$ cat config.mk
export PLATFORM = asap7
export DESIGN_NAME = fre_sweep_pwm
export DESIGN_NICKNAME = d
export VERILOG_FILES = /design/src/rtl/fre_sweep_pkg.sv /design/src/rtl/fre_sweep_pwm_nco.sv /design/src/rtl/fre_sweep_pwm.sv
export SDC_FILE = /design/constraint.sdc
export NUM_CORES = 1
export LEC_CHECK = 0
export BUFFER_PORTS_ARGS = -buffer_cell BUFx2_ASAP7_75t_R
export CAP_MARGIN = 20
export CORE_MARGIN = 1
export CORE_UTILIZATION = 30
export CORNER = WC
export CTS_CLUSTER_SIZE = 14
export DETAILED_ROUTE_END_ITERATION = 16
export GPL_TIMING_DRIVEN = 0
export HOLD_SLACK_MARGIN = 3.0
export PLACE_DENSITY_LB_ADDON = 0.05
export SYNTH_ARGS = -nofsm -noshare
export SYNTH_HDL_FRONTEND = slang
export SYNTH_SLANG_ARGS = --single-unit
$ cat constraint.sdc
# times in ps, capacitances in fF
create_clock -name clk -period 1310 [get_ports clk]
set_clock_uncertainty 5 [all_clocks]
set_input_delay 196.5 -clock clk [delete_from_list [all_inputs] [get_ports clk]]
set_output_delay 196.5 -clock clk [all_outputs]
set_load 1 [all_outputs]
$ cat src/rtl/fre_sweep_pkg.sv
// Shared widths, sweep FSM states and the configuration payload for fre_sweep_pwm.
package fre_sweep_pkg;

    localparam int unsigned FRE_W = 24;
    localparam int unsigned ACC_W = 32;
    localparam int unsigned PWM_W = 8;

    typedef enum logic [2:0] {
        IDLE  = 3'd0,
        CHECK = 3'd1,
        RUN   = 3'd2,
        HOLD  = 3'd3,
        ERR   = 3'd4
    } state_e;

    typedef struct packed {
        logic [FRE_W-1:0] fmax;
        logic [FRE_W-1:0] fmin;
        logic [FRE_W-1:0] fstep;
    } sweep_cfg_t;

endpackage

$ cat src/rtl/fre_sweep_pwm_nco.sv
// NCO phase accumulator with an 8-bit compare driving a registered PWM output.
module nco_pwm
    import fre_sweep_pkg::*;
(
    input  logic             clk,
    input  logic             RSTn,
    input  logic             run_i,
    input  logic [FRE_W-1:0] tw_i,
    input  logic [PWM_W-1:0] duty_i,
    output logic             pwm_o
);

    logic [ACC_W-1:0] phase_q, phase_d;
    logic             pwm_q, pwm_d;

    // Phase restarts from zero whenever the oscillator is not running.
    always_comb begin
        phase_d = '0;
        pwm_d   = 1'b0;
        if (run_i) begin
            phase_d = phase_q + ACC_W'(tw_i);
            pwm_d   = (phase_q[ACC_W-1 -: PWM_W] < duty_i);
        end
    end

    always_ff @(posedge clk or negedge RSTn) begin
        if (!RSTn) begin
            phase_q <= '0;
            pwm_q   <= 1'b0;
        end else begin
            phase_q <= phase_d;
            pwm_q   <= pwm_d;
        end
    end

    assign pwm_o = pwm_q;

endmodule

$ cat src/rtl/fre_sweep_pwm.sv
// Frequency-sweep controller: steps an NCO tuning word between fre_min and fre_max.
// Optional macro SWEEP_TRIANGLE_EN selects an up/down (triangle) sweep instead of sawtooth.
module fre_sweep_pwm
    import fre_sweep_pkg::*;
#(
    parameter int unsigned DWELL_CYC = 50000
) (
    input  logic             clk,
    input  logic             RSTn,
    input  logic             sweep_en,
    input  logic             one_shot,
    input  logic [FRE_W-1:0] fre_max,
    input  logic [FRE_W-1:0] fre_min,
    input  logic [FRE_W-1:0] fre_step,
    input  logic [PWM_W-1:0] duty,
    output logic             pwm_out,
    output logic [FRE_W-1:0] cur_fre,
    output logic             busy,
    output logic             sweep_done,
    output logic             cfg_err
);

    localparam int unsigned DW_W = (DWELL_CYC > 1) ? $clog2(DWELL_CYC) : 1;
    localparam logic [DW_W-1:0] DW_LAST = DW_W'(DWELL_CYC - 1);

    state_e           state_q, state_d;
    sweep_cfg_t       shadow_q, live_c;
    logic [FRE_W-1:0] cur_q, cur_d;
    logic [DW_W-1:0]  dwell_q, dwell_d;
    logic             busy_q, done_q, err_q;
    logic [FRE_W:0]   up_c;
    logic             up_ok_c, cfg_chg_c, run_c;
`ifdef SWEEP_TRIANGLE_EN
    logic             dir_dn_q, dir_dn_d;
    logic [FRE_W:0]   dn_c;
    logic             dn_ok_c;
`endif

    assign live_c    = '{fmax: fre_max, fmin: fre_min, fstep: fre_step};
    assign cfg_chg_c = (shadow_q != live_c) && (state_q != IDLE);
    // Extra carry bit keeps the upper-bound test exact near 2^FRE_W.
    assign up_c      = {1'b0, cur_q} + {1'b0, fre_step};
    assign up_ok_c   = (up_c <= {1'b0, fre_max});
`ifdef SWEEP_TRIANGLE_EN
    assign dn_c      = {1'b0, cur_q} - {1'b0, fre_step};
    assign dn_ok_c   = !dn_c[FRE_W] && (dn_c[FRE_W-1:0] >= fre_min);
`endif

    always_comb begin
        state_d = state_q;
        cur_d   = cur_q;
        dwell_d = dwell_q;
`ifdef SWEEP_TRIANGLE_EN
        dir_dn_d = dir_dn_q;
`endif
        if (!sweep_en) begin
            state_d = IDLE;
            dwell_d = '0;
        end else if (cfg_chg_c) begin
            state_d = CHECK;
            dwell_d = '0;
        end else begin
            unique case (state_q)
                IDLE:  state_d = CHECK;
                CHECK: begin
`ifdef SWEEP_TRIANGLE_EN
                    dir_dn_d = 1'b0;
`endif
                    if (fre_min > fre_max) begin
                        state_d = ERR;
                    end else begin
                        state_d = RUN;
                        cur_d   = fre_min;
                        dwell_d = '0;
                    end
                end
                RUN: begin
                    dwell_d = dwell_q + DW_W'(1);
                    if (dwell_q == DW_LAST) begin
                        dwell_d = '0;
`ifdef SWEEP_TRIANGLE_EN
                        if (!dir_dn_q) begin
                            if (up_ok_c) begin
                                cur_d = up_c[FRE_W-1:0];
                            end else begin
                                dir_dn_d = 1'b1;
                                if (dn_ok_c) cur_d = dn_c[FRE_W-1:0];
                            end
                        end else if (dn_ok_c) begin
                            cur_d = dn_c[FRE_W-1:0];
                        end else if (one_shot) begin
                            state_d = HOLD;
                        end else begin
                            dir_dn_d = 1'b0;
                            if (up_ok_c) cur_d = up_c[FRE_W-1:0];
                        end
`else
                        if (up_ok_c) begin
                            cur_d = up_c[FRE_W-1:0];
                        end else if (!one_shot) begin
                            cur_d = fre_min;
                        end else begin
                            state_d = HOLD;
                        end
`endif
                    end
                end
                HOLD:    dwell_d = '0;
                ERR:     dwell_d = '0;
                default: state_d = IDLE;
            endcase
        end
    end

    // Accumulate only while staying in an active state; any exit clears phase and PWM.
    assign run_c = (state_q inside {RUN, HOLD}) && (state_d inside {RUN, HOLD});

    always_ff @(posedge clk or negedge RSTn) begin
        if (!RSTn) begin
            state_q  <= IDLE;
            shadow_q <= '0;
            cur_q    <= '0;
            dwell_q  <= '0;
            busy_q   <= 1'b0;
            done_q   <= 1'b0;
            err_q    <= 1'b0;
        end else begin
            state_q  <= state_d;
            shadow_q <= live_c;
            cur_q    <= cur_d;
            dwell_q  <= dwell_d;
            busy_q   <= (state_d == CHECK) || (state_d == RUN);
            done_q   <= (state_d == HOLD);
            err_q    <= (state_d == ERR);
        end
    end

`ifdef SWEEP_TRIANGLE_EN
    always_ff @(posedge clk or negedge RSTn) begin
        if (!RSTn) dir_dn_q <= 1'b0;
        else       dir_dn_q <= dir_dn_d;
    end
`endif

    nco_pwm u_nco (
        .clk    (clk),
        .RSTn   (RSTn),
        .run_i  (run_c),
        .tw_i   (cur_q),
        .duty_i (duty),
        .pwm_o  (pwm_out)
    );

    assign cur_fre    = cur_q;
    assign busy       = busy_q;
    assign sweep_done = done_q;
    assign cfg_err    = err_q;

endmodule

After elaboration in Yosys (flattened, before gate mapping). Cells that the tools add are included.

Reduce and logical (&&, ||, !) cells: 11. Multiply operators: 0. Div/mod/pow operators: 0. Multiplexer cells: 19. $add $sub $neg: 3. Shift-type cells: 0. Bitwise operators: 1. Eq/ne operators: 15. Order comparisons: 3.

Operators by type and width (number): $mux 24 (4); $ne 72x72->1 (1); $mux 16 (4); $pmux 16 s3 (1); $pmux 24 s2 (1); $add 32x24->32 (1); $mux 32 (1); $add 24x24->25 (1); $le 25x24->1 (1); $gt 24x24->1 (1); $mux 3 (6); $add 16x1->16 const B (1); $eq 16x16->1 const B (1); $eq 3x2->1 const B (4); $pmux 3 s4 (1); $lt 8x8->1 (1); $eq 3x1->1 const B (2); $eq 3x3->1 const B (2); $reduce_and 6->1 (1); $reduce_bool 2->1 (3); $ne 5x2->1 const B (1); $ne 2x2->1 const B (2); $ne 4x4->1 const B (1); $logic_not 3->1 (1); 8 further kinds (9).

Bits in latches: 0. Flip-flop bits (word level): 151. Bits in read-only memories: 0. Word-level logic and storage cells: 63. Output and inout port bits: 28. Memories kept: 0. Bits in writable memories: 0. Input port bits: 84.

Depth between registers and ports, before layout. Gate-level depths: netlist (run 1).

Word-level depth: 11. Mapped depth: 18. Gate-level depth less buffers: 16.

Modules after synthesis. A second synthesis (run 1) with hierarchy kept.

Cell total of the unflattened synthesis: 1353. Area, all modules: 187.805 sq um.

Modules (own cells, without submodules): fre_sweep_pwm (cells an instance 942, area each 135.769 sq um, times used 1, sequential area each 44.352 sq um); nco_pwm (cells an instance 411, area each 52.036 sq um, times used 1, sequential area each 12.510 sq um).

Worst setup path before layout (run 1). OpenSTA, ideal clock, no wires.

Path type: input to register. Start point: input fre_step[0]. End point: register cur_q[21], in the netlist cur_fre[21]. Path slack: 291.6 ps. Library setup time: 38.7 ps. Buffers on the path: 2. Cell stages on the path: 17. Data required time: 1266.3 ps. Data arrival time: 974.6 ps. Path through: BUFx2 AND2x2 FAx1 INVx1 MAJx2 MAJx2 XNOR2x2 OR2x2 AND5x1 AND5x1 AND4x1 NAND3x1 OR4x1 OA31x2 BUFx6f OR3x1 AOI22x1.

Longest elaborated chain between the ends: 5. Elaborated cells on any way between the ends: 10. Classes of those cells: 1 x add/sub; 1 x order compare; 2 x eq/ne; 3 x mux; 1 x bitwise; 2 x reduce/logical.

Ends and longest elaborated chain: start, declared (line fre_sweep_pwm.sv:14) `input logic [FRE_W-1:0] fre_step,`; $add 24x24->25 (line fre_sweep_pwm.sv:42) `assign up_c = {1'b0, cur_q} + {1'b0, fre_step};`; $le 25x24->1 (line fre_sweep_pwm.sv:43) `assign up_ok_c = (up_c <= {1'b0, fre_max});`; $mux 24 (line fre_sweep_pwm.sv:98) `if (up_ok_c) begin`; $mux 24 (line fre_sweep_pwm.sv:79) `if (dwell_q == DW_LAST) begin`; $pmux 24 s2 (line fre_sweep_pwm.sv:63) `unique case (state_q)`; end signal, assigned (line fre_sweep_pwm.sv:130) `cur_q <= cur_d;`; end, declared (line fre_sweep_pwm.sv:28) `logic [FRE_W-1:0] cur_q, cur_d;`.

Several ways; a longest one is shown, not always the timed one. The select of a mux whose other input is x is not followed. A chain may end at the register's enable or synchronous reset.

Final worst setup path (run 1).
Start point: register cur_q[5], in the netlist cur_fre[5]. End point: register cur_q[21], in the netlist cur_fre[21].

Longest elaborated chain between the ends: 5. Elaborated cells on any way between the ends: 7. Classes of those cells: 1 x add/sub; 1 x order compare; 1 x eq/ne; 3 x mux; 1 x reduce/logical.

Ends and longest elaborated chain (line): $add 24x24->25 (*) (fre_sweep_pwm.sv:42); $le 25x24->1 (fre_sweep_pwm.sv:43); $mux 24 (fre_sweep_pwm.sv:98); $mux 24 (fre_sweep_pwm.sv:79); $pmux 24 s2 (fre_sweep_pwm.sv:63).

Mark *: on every way between the ends. The rest lies on a longest branch, timed or not. The select of a mux whose other input is x is not followed.

==> impl_metrics.yaml, run 1 <==
sta:
  slew_violations: 0
  finalCriticalPeriod_ps: 1072
  tns_ps: 0
  max_freq_ghz: 0.933
  setup_slack_ps: 238
  setup_viol: 0
  rsz0062_at_grt: "false"
  maxSlewHeadroom_pct: 49.8
  fin_crit_sh_pct: 81.8
  tightest_slew_ps: 161
  hold_viol: 0
setup_path:
  worstSetupPathType: "flip-flop to flip-flop"
  cp_slowest_cell: "DFFASRHQNx1"
  endpoint_kind: "flip-flop"
  startpoint_type: "flip-flop"
  critPathBufInv: 1
  crit_start: "cur_fre[5]$_DFFE_PN0P_"
  cp_top_family: "compound AO/OA/AOI/OAI gates"
  timing.rr.start: "cur_fre[5]$_DFFE_PN0P_"
  crit_top_cell: "OR4x1"
  cp_data_required_time_ps: 1384
  critPathArrivalTime_ps: 1146
  max_stage_delay_ps: 137
  path_cells: "XNOR2x1 > AND4x1 > AO33x2 > AO31x2 > AOI211x1 > OAI21x1 > XNOR2x2 > AO211x2 > OR4x1 > OR4x1 > OA31x2 > BUFx6f > OR3x1 > AOI22x1"
  path_max_fanout: 10
floorplan:
  initial_core_util_pct: 30.4
  die-width_um: 26.3
  die_y_um: 26.3
  core_area_um2: 581
  die_area_um2: 689
  row_count: 89
  io_pins: 112
cts:
  cts.sinks: 150
  cts_hold_buf: 0
  cts.htree.levels: 4
  insertion_delay_ps: 121
  cts_root_buffer: "BUFx8"
  numCtsBuffers: 17
  cts_resized: 0
  postCtsSetupBuffers: 0
  path_clk_slew_ps: 19
  cts_buffer_depth: 2
  cts_tree: "done"
finish:
  antenna_cells: 0
  drive_above_1_share_pct: 44.6
  seq_area_um2: 56.9
  post-route-util_pct: 35.1
  fillCellCount: 2829
  instances_no_fill: 1699
  multiInputGateArea_um2: 110
  syn2layout_area_growth_pct: 15.7
  fin_nets: 1594
power:
  sw_frac_of_total_pct: 41.2
  p_clk_share_pct: 20.9
  switchingPower_mw: 0.257
  leakage_nw: 2080
  cellPowerDensity_nw_per_um2: 3050
  p_int_mw: 0.364
  seqPwrFrac_pct: 17.9
  share_comb_of_total_power_pct: 61.2
  ir_drop_uv: 1030
global_routing:
  grt_pass1_wl_um: 7400
  grt_overflow: 0
  grt_max_degree: 55
  grt_pass1_vias: 11600
  track_usage_pct: 9.03
route:
  ant_nets: 0
  wl_um: 5190
  wl_per_cell_um: 3.06
  vias_per_cell: 7.68
  initialDrtViolationCount: 254
  dr.pass1.iters: 3
  drc: 0
  vias: 13100
synth:
  synth_xor_area_share_pct: 15.9
  synth-compound-area-share_pct: 22.7
  syn_area_um2: 176
  netlist_instances: 1227
  synth_top_area_cell: "DFFASRHQNx1"
  yosysUniqueCellTypes: 47
  syn_avg_cell_area_um2: 0.144
  synth_top_area_share_pct: 32.2
  synthAdderAreaFrac_pct: 3.50
  ys_ff_latch: 150
  yosys_warnings: 1
  yosysSeqAreaShare_pct: 32.2
  ys_top_cells_by_area: "DFFASRHQNx1, XNOR2x2, AND2x2"
  synth_comb_area_leader: "compound AO/OA/AOI/OAI gates"
  synth-simple-area-share_pct: 20.3
run:
  maxCapViolations: 0
hold_path:
  min_from: "fre_step[15]"
  hold_class: "input pin to flip-flop"
placement:
  dp_slack_ps: 142
  dpl.hpwl_um: 4190
  place_congestion: 0.571
  placed_cells: 1667
  io_buffers: 111
outcome:
  status: "finished clean"
==> kinds of logic (layout without fill, tap and decap cells) <==
kind of cell / after synthesis / count (layout)
AOI/OAI and AO/OA: 323 / 323
xor gates and xnor gates: 175 / 175
buffers and inverters: 155 / 300
DFF: 150 / 150
adders and majority gates: 46 / 46
other: 1 / 150
and+or+nand+nor: 377 / 377
==> per-layer routing <==
metal | global-route usage (%) | wire length (µm) | up-vias
M1 | - | - | 4764
M2 | 21.5 | 2290 | 7756
M3 | 18.4 | 2580 | 446
M4 | 2.14 | 229 | 88
M5 | 1.79 | 93 | 0
M6 | 0 | 0 | 0
M7 | 0 | 0 | -
==> final timing paths <==
kind	to	slack, ps	cells past startpoint
hold reg to reg	dwell_q[11]$_DFFE_PN0P_	83	1
setup reg to reg	cur_fre[21]$_DFFE_PN0P_	238	14
max in group asynchronous	shadow_q[13]$_DFF_PN0_	1011	3
min in group asynchronous	dwell_q[5]$_DFFE_PN0P_	81	1
hold / removal	shadow_q[15]$_DFF_PN0_	74	1
setup / recovery	cur_fre[21]$_DFFE_PN0P_	238	14
==> placed cells by master (no fill, tap or decap), types with 11 or more instances in the layout <==
cell type    Yosys  final
AND4x1          17     17
AO22x1          36     36
NAND3x1         13     13
OA22x2          19     19
XNOR2x2        136    136
AOI21x1         11     11
BUFx2           33    146
OAI21x1         21     21
OR2x2           46     46
AND2x2          90     90
OR4x1           26     26
NOR2x1          28     28
OA21x2          39     39
OAI22x1         13     13
NAND2x1         49     49
AND3x1          47     47
TIEHIx1          1    150
AO221x1         19     19
AO21x1          73     73
DFFASRHQNx1    150    150
INVx2           11     11
BUFx16f          0     16
OR3x1           35     35
MAJx2           44     44
OA211x2         35     35
AO32x1          17     17
XOR2x2          36     36
INVx1           90     90
NOR3x1          11     11
==> worst register-to-register path: cells and delay by family (launching register included) <==
family                    cells  stage delay, ps
AOI/OAI and AO/OA             7             379
xor gates and xnor gates      2             169
and+or+nand+nor               4             291
buffers and inverters         1              53
DFF                           1             137
==> power by group through the flow <==
stage,sequential (mW),combinational [mW],clock [mW]
CTS,0.111,0.383,0.134
detailed placement,0.113,0.382,0
floorplan,0.109,0.317,0
finish,0.112,0.381,0.130
global route,0.113,0.401,0.137
global placement,0.114,0.381,0
==> cell usage after synthesis, drive strengths merged <==
cell       count
OAI22         13
OR4           26
OA21          39
AOI221         4
AO32          17
OR5            7
MAJ           44
AO221         19
DFFASRHQN    150
AND3          47
OA211         35
AOI22          9
OA31           5
OR3           35
INV          104
OR2           46
AO33           1
XNOR2        139
AO31           8
AO211          5
NOR3          11
OA22          19
BUF           51
AOI21         11
AOI211         5
AND2          91
NOR2          28
NAND3         13
TIEHI          1
AND5           6
OAI21         21
FA             2
AO21          73
NAND2         50
AND4          17
OA222          2
AO22          37
XOR2          36
==> flip-flops by register name, summed over array words and instances (netlist names) <==
register / flops
busy: 1
cfg_err: 1
cur_fre: 24
dwell_q: 16
shadow_q: 72
state_q: 2
sweep_done: 1
u_nco.phase_q: 32
u_nco.pwm_o: 1
==> cell type report <==
| cell class | count | share of cell area, % |
|---|---|---|
| tie cells | 150 | 3.21 |
| repair buffers | 113 | 4.44 |
| multi-input cells | 921 | 54.0 |
| well taps | 178 | 2.54 |
| flip-flops and latches | 150 | 27.9 |
| clock inverters | 9 | 0.407 |
| clock buffers | 23 | 2.98 |
| inverters | 104 | 2.35 |
| plain buffers | 51 | 2.21 |
==> per-stage QoR <==
step	total power, mW	cell area (µm²)	hold slack, ps
5_1_grt	0.651	204	65.6
3_3_place_gp	0.495	196	81.5
3_5_place_dp	0.495	197	84.4
4_1_cts	0.628	204	67.0
6_report	0.623	204	74.4
2_1_floorplan	0.426	183	78.6
Note: power is estimated with default switching activity, not from simulation.
==> run 2, diff against run 1 <==
Clock period 1310 ps to 1015 ps, I/O delays scaled along.
==> run 2 against run 1 <==
Critical path depth increased by 4. Cell area increased by 0.82%. Global-route usage about the same. Worst hold slack got worse by 45 ps. Via count increased by 0.90%. Maximum frequency increased by 9.3%. Cell count increased by 1.2%. Largest power group unchanged.
==> impl_metrics.yaml, run 2 (same netlist as run 1, synthesis figures left out) <==
setup_path:
  cp_slowest_cell: "DFFASRHQNx1"
  cp.depth: 18
  r2r_cells: 18
  max_stage_delay_ps: 94
  endpoint_kind: "flip-flop"
  crit_start: "cur_fre[0]$_DFFE_PN0P_"
  cp_top_family: "simple AND/OR/NAND/NOR gates"
  path_max_fanout: 10
  critPathBufInv: 4
  path_cells: "INVx2 > AND2x2 > FAx1 > INVx1 > MAJx2 > MAJx2 > XNOR2x2 > OR2x2 > AND5x1 > AND5x1 > AND4x1 > NAND3x1 > OR3x1 > AO21x1 > BUFx2 > NAND2x2 > BUFx6f > OA22x2"
  timing.rr.start: "cur_fre[0]$_DFFE_PN0P_"
  worstSetupPathType: "flip-flop to flip-flop"
  cp_data_required_time_ps: 1092
  startpoint_type: "flip-flop"
  reg2reg_to: "cur_fre[19]$_DFFE_PN0P_"
  crit_path_end: "cur_fre[19]$_DFFE_PN0P_"
  critPathArrivalTime_ps: 1059
  reg2reg_setup_slack_ps: 34
finish:
  layout_common_cells: "BUFx2, DFFASRHQNx1, TIEHIx1"
  antenna_cells: 0
  drive_above_1_share_pct: 45.6
  mostFrequentLayoutCell: "BUFx2"
  syn2layout_area_growth_pct: 16.6
  fin_nets: 1615
  largest_reg_flops: 72
  top_register: "shadow_q"
floorplan:
  io_pins: 112
  die-width_um: 26.3
  die_y_um: 26.3
  initial_core_util_pct: 30.4
  die_area_um2: 689
  core_area_um2: 581
  row_count: 89
global_routing:
  grt_overflow: 0
  m2_usage_pct: 21.6
  use_m3_pct: 18.4
  grt_pass1_vias: 11600
  grt_max_degree: 55
  track_usage_pct: 9.04
  grt_pass1_wl_um: 7410
  top_usage_layer: "M2"
  grt_use_m4_pct: 2.14
power:
  ir_drop_uv: 1350
  leakage_nw: 2110
  seqPwrFrac_pct: 17.3
  finalPower_mw: 0.814
  switchingPower_mw: 0.335
  p_int_mw: 0.477
  share_comb_of_total_power_pct: 62.0
  p_clk_share_pct: 20.7
  sw_frac_of_total_pct: 41.2
  cellPowerDensity_nw_per_um2: 3950
hold_path:
  hold_class: "input pin to flip-flop"
  min_from: "fre_step[15]"
cts:
  cts.sinks: 150
  path_clk_slew_ps: 20
  cts_buffer_depth: 2
  cts_tree: "done"
  cts_root_buffer: "BUFx8"
  cts_hold_buf: 0
  numCtsBuffers: 17
  cts.htree.levels: 4
  insertion_delay_ps: 122
run:
  maxCapViolations: 0
sta:
  rsz0062_at_grt: "false"
  setup_slack_ps: 33.8
  maxSlewHeadroom_pct: 49.9
  max_freq_ghz: 1.02
  slew_violations: 0
  hold_viol: 0
  tightest_slew_ps: 160
  hold_slack_ps: 29.2
  fin_crit_sh_pct: 96.7
  finalCriticalPeriod_ps: 981
  setup_viol: 0
placement:
  dp_slack_ps: -108
  io_buffers: 111
  dpl.hpwl_um: 4190
  place_congestion: 0.571
route:
  vias_per_cell: 7.66
  vias: 13200
  wl_per_cell_um: 3.03
  initialDrtViolationCount: 255
  drc: 0
  ant_nets: 0
  dr.pass1.iters: 4
  wl_um: 5210
outcome:
  status: "finished clean"
run 2: cell count changes in the layout (fill, tap and decap cells not counted):
| cell | previous run | this run |
|---|---|---|
| OR3x2 | 0 | 1 |
| BUFx2 | 146 | 162 |
| BUFx3 | 8 | 12 |
| BUFx4f | 2 | 3 |
| OR4x2 | 0 | 1 |
| OR4x1 | 26 | 25 |
| AO21x1 | 73 | 72 |
| OR3x1 | 35 | 34 |
| AO21x2 | 0 | 1 |
run 2: area by class of cell:
cell class	instances	area [µm²]
clock inverter	9	0.831
sequential	150	56.9
timing repair buffer	134	10.6
tie	150	6.56
buffer	51	4.56
clock buffer	23	6.08
fill	2857	376
multi-input combinational	921	110
tap	178	5.19
inverter	104	4.80
run 2: power by group through the flow:
stage | sequential, mW | combinational, mW | clock, mW
2_1_floorplan | 0.140 | 0.409 | 0
3_3_place_gp | 0.146 | 0.492 | 0
3_5_place_dp | 0.146 | 0.492 | 0
4_1_cts | 0.142 | 0.498 | 0.172
5_1_grt | 0.142 | 0.530 | 0.177
6_report | 0.141 | 0.504 | 0.168
run 2: worst register-to-register path: stages (launching register included):
cell and delay, ps:
DFFASRHQNx1 94, INVx2 31, AND2x2 42, FAx1 42
INVx1 29, MAJx2 49, MAJx2 56, XNOR2x2 58
OR2x2 36, AND5x1 60, AND5x1 67, AND4x1 54
NAND3x1 25, OR3x1 60, AO21x1 37, BUFx2 54
NAND2x2 55, BUFx6f 49, OA22x2 40
run 2: how the worst min path moves through the flow:
stage	to	slack, ps	depth (start not counted)
after floorplan	dwell_q[11]$_DFFE_PN0P_	79	1
after CTS	shadow_q[15]$_DFF_PN0_	23	1
after detailed placement	dwell_q[11]$_DFFE_PN0P_	84	1
after global routing	shadow_q[15]$_DFF_PN0_	21	1
after global placement	dwell_q[11]$_DFFE_PN0P_	82	1
final	shadow_q[15]$_DFF_PN0_	29	1
run 2: per-layer routing:
layer  share of wire [%]  wire length (µm)
M2                    44              2280
M3                    50              2590
M4                   4.7               246
M5                   1.8                93
M6                     0                 0
M7                     0                 0
run 2: what timing repair did:
item                       4_1_cts  5_1_grt
pin swaps                        1        7
resized for setup                0        6
setup endpoints to repair       25       20
setup buffers                    7       14
run 2: through the flow:
step / area [µm²] / TNS (ps) / cells / utilization (%)
4_1_cts: 205 / 0 / 1706 / 35.2
6_report: 206 / 0 / 1720 / 35.4
5_1_grt: 206 / 0 / 1720 / 35.4
3_3_place_gp: 196 / -2268 / 1665 / 33.8
3_5_place_dp: 197 / -2177 / 1667 / 33.9
2_1_floorplan: 183 / 0 / 1376 / -
==> run 3, diff against run 2 <==
Settings changed: ABC_AREA set to 1, CAP_MARGIN 20 to not set.
==> run 3 against run 2 <==
Cell area rose by 1.1%. Wire length decreased by 15%. Flip-flop and latch count stayed put. Die area rose by 1.3%. Critical path depth increased by 3. Cell count up 7.7%. Sequential share of layout area decreased by 0.31 points. Global-route usage decreased by 1.2 points. Utilization fell by 0.23 points. Critical path type unchanged. Largest power group unchanged. Highest routed layer unchanged.
==> impl_metrics.yaml, run 3 <==
finish:
  seq_area_um2: 56.9
  instances_no_fill: 1852
  multiInputGateArea_um2: 110
  fin_nets: 1745
  post-route-util_pct: 35.2
  drive_above_1_share_pct: 29.2
  largest_reg_flops: 72
  layout_common_cells: "INVx1, DFFASRHQNx1, TIEHIx1"
  fillCellCount: 3029
  mostFrequentLayoutCell: "INVx1"
  antenna_cells: 0
  syn2layout_area_growth_pct: 16.4
  top_register: "shadow_q"
outcome:
  status: "finished clean"
floorplan:
  core_area_um2: 592
  initial_core_util_pct: 30.2
  row_count: 90
  die_y_um: 26.4
  io_pins: 112
  die_area_um2: 698
  die-width_um: 26.4
setup_path:
  path_cells: "XNOR2x1 > INVx2 > NOR2x1 > NAND2x1 > NOR2x1 > NAND2x1 > AOI21x1 > INVx2 > NAND3x1 > AOI21x1 > NOR2x1 > NAND2x2 > NOR2x2 > NAND2x1 > NOR2x1 > AOI21x1 > NAND2x1 > NAND2x2 > BUFx4f > NAND2x1 > OAI21x1"
  critPathBufInv: 3
  r2r_cells: 21
  max_stage_delay_ps: 128
  crit_path_end: "cur_fre[6]$_DFFE_PN0P_"
  reg2reg_to: "cur_fre[6]$_DFFE_PN0P_"
  reg2reg_setup_slack_ps: 56
  critPathArrivalTime_ps: 1036
  cp_data_required_time_ps: 1092
  cp.depth: 21
  crit_top_cell: "NAND2x1"
  crit_start: "cur_fre[10]$_DFFE_PN0P_"
  timing.rr.start: "cur_fre[10]$_DFFE_PN0P_"
  endpoint_kind: "flip-flop"
  startpoint_type: "flip-flop"
  worstSetupPathType: "flip-flop to flip-flop"
  cp_slowest_cell: "DFFASRHQNx1"
  cp_top_family: "simple AND/OR/NAND/NOR gates"
  path_max_fanout: 10
route:
  vias_per_cell: 6.70
  ant_nets: 0
  dr.pass1.iters: 4
  wl_m2_um: 2000
  wl_um: 4450
  wl_m3_um: 2100
  initialDrtViolationCount: 242
  wl_per_cell_um: 2.40
  vias: 12400
  m4_length_um: 209
  drc: 0
cts:
  numCtsBuffers: 17
  cts_hold_buf: 0
  cts.sinks: 150
  insertion_delay_ps: 121
  cts_root_buffer: "BUFx8"
  path_clk_slew_ps: 21
  cts.htree.levels: 4
  cts_buffer_depth: 2
  cts_tree: "done"
sta:
  setup_viol: 0
  maxSlewHeadroom_pct: 37.6
  hold_viol: 0
  slew_violations: 0
  finalCriticalPeriod_ps: 959
  fin_crit_sh_pct: 94.5
  setup_slack_ps: 55.6
  tightest_slew_ps: 200
  rsz0062_at_grt: "false"
  tns_ps: 0
  max_freq_ghz: 1.04
power:
  ir_drop_uv: 1040
  cellPowerDensity_nw_per_um2: 2940
  leakage_nw: 2010
synth:
  async_flop_share_pct: 100
  yosys_warnings: 1
  syn_area_um2: 179
  synth-main-ff-cell: "DFFASRHQNx1"
  synth_most_common_cell: "INVx1"
  synth_top_area_cell: "DFFASRHQNx1"
  netlist_instances: 1373
  ys_ff_latch: 150
  ys_top_cells_by_area: "DFFASRHQNx1, XOR2x2, AOI21x1"
  ys_top_cells_by_count: "INVx1, DFFASRHQNx1, NAND2x1"
  syn_avg_cell_area_um2: 0.130
  yosysUniqueCellTypes: 43
  yosysSeqAreaShare_pct: 31.8
  synth_top_area_share_pct: 31.8
global_routing:
  grt_max_degree: 61
  track_usage_pct: 7.81
  grt_overflow: 0
  grt_pass1_vias: 11300
  grt_pass1_wl_um: 6550
placement:
  dpl.hpwl_um: 3690
  place_congestion: 0.571
  placed_cells: 1815
  io_buffers: 111
  dp_slack_ps: -58.1
run:
  maxCapViolations: 0
hold_path:
  hold_class: "input pin to async pin"
## run 3: changes by cell type after synthesis, sizes merged, moves of 26 or more
cell   change
NAND2    +104
XOR2      +73
BUF       -28
OR3       -31
AOI21    +125
MAJ       -26
OR2       -39
XNOR2     -96
INV      +105
OA211     -32
NOR2     +120
OAI21     +66
## run 3: worst min path at each step
stage	endpoint	slack, ps	cells after the start
3_3_place_gp	dwell_q[1]$_DFFE_PN0P_	91	1
5_1_grt	shadow_q[2]$_DFF_PN0_	17	1
6_report	shadow_q[47]$_DFF_PN0_	28	1
2_1_floorplan	dwell_q[14]$_DFFE_PN0P_	86	1
4_1_cts	shadow_q[2]$_DFF_PN0_	20	1
3_5_place_dp	dwell_q[14]$_DFFE_PN0P_	90	1
## run 3: worst register-to-register path, stage by stage, from the launching register on
cell,delay [ps]
DFFASRHQNx1,128
XNOR2x1,67
INVx2,39
NOR2x1,36
NAND2x1,43
NOR2x1,28
NAND2x1,40
AOI21x1,45
INVx2,29
NAND3x1,23
AOI21x1,32
NOR2x1,39
NAND2x2,27
NOR2x2,24
NAND2x1,31
NOR2x1,27
AOI21x1,60
NAND2x1,40
NAND2x2,47
BUFx4f,62
NAND2x1,35
OAI21x1,19
## run 3: cells by family (layout without fill, tap and decap cells)
group	Yosys count	in the layout	synth area share, %
AND/OR/NAND/NOR	487	487	25.3
AO/OA/AOI/OAI	331	331	21.2
flip-flops	150	150	31.8
other	1	150	0.0245
XOR/XNOR	152	152	13.7
adder cells (fa/ha/maj)	20	20	1.55
buffers and inverters	232	382	6.56
## run 3: through the flow
step	hold WS, ps	total power, mW	cell area, µm²
after global placement	90.5	0.445	199
after global routing	17.4	0.643	208
after floorplan	85.9	0.390	185
after CTS	19.9	0.620	208
after detailed placement	90.3	0.446	200
final	27.7	0.612	208
## run 3: cell type report
cell class / count / share of cell area [%]
timing repair buffer: 118 / 4.57
sequential: 150 / 27.3
multi-input combinational: 990 / 53.0
clock inverter: 15 / 1.27
tap: 180 / 2.52
clock buffer: 17 / 2.55
inverter: 209 / 4.53
tie: 150 / 3.15
buffer: 23 / 1.11
## run 3: per-layer routing
metal	vias to the layer above	GRT usage [%]	share of wire (%)
M7	-	0	0
M6	0	0	0
M5	0	2.33	3.0
M4	90	2.15	4.7
M3	369	14.9	47
M2	7121	18.8	45
M1	4834	-	-
## run 3: power breakdown
group / switching (mW) / leakage, nW / internal, mW / total [mW]
sequential: 0.0109 / 341 / 0.114 / 0.125
clock: 0.0728 / 145 / 0.0965 / 0.169
combinational: 0.188 / 1530 / 0.128 / 0.318
total: 0.272 / 2010 / 0.338 / 0.612
## run 3: repair_timing
action,in CTS,in global routing
setup buffers,2,3
endpoints found under the setup margin,18,24
resized for setup,0,1
pin swaps,1,0
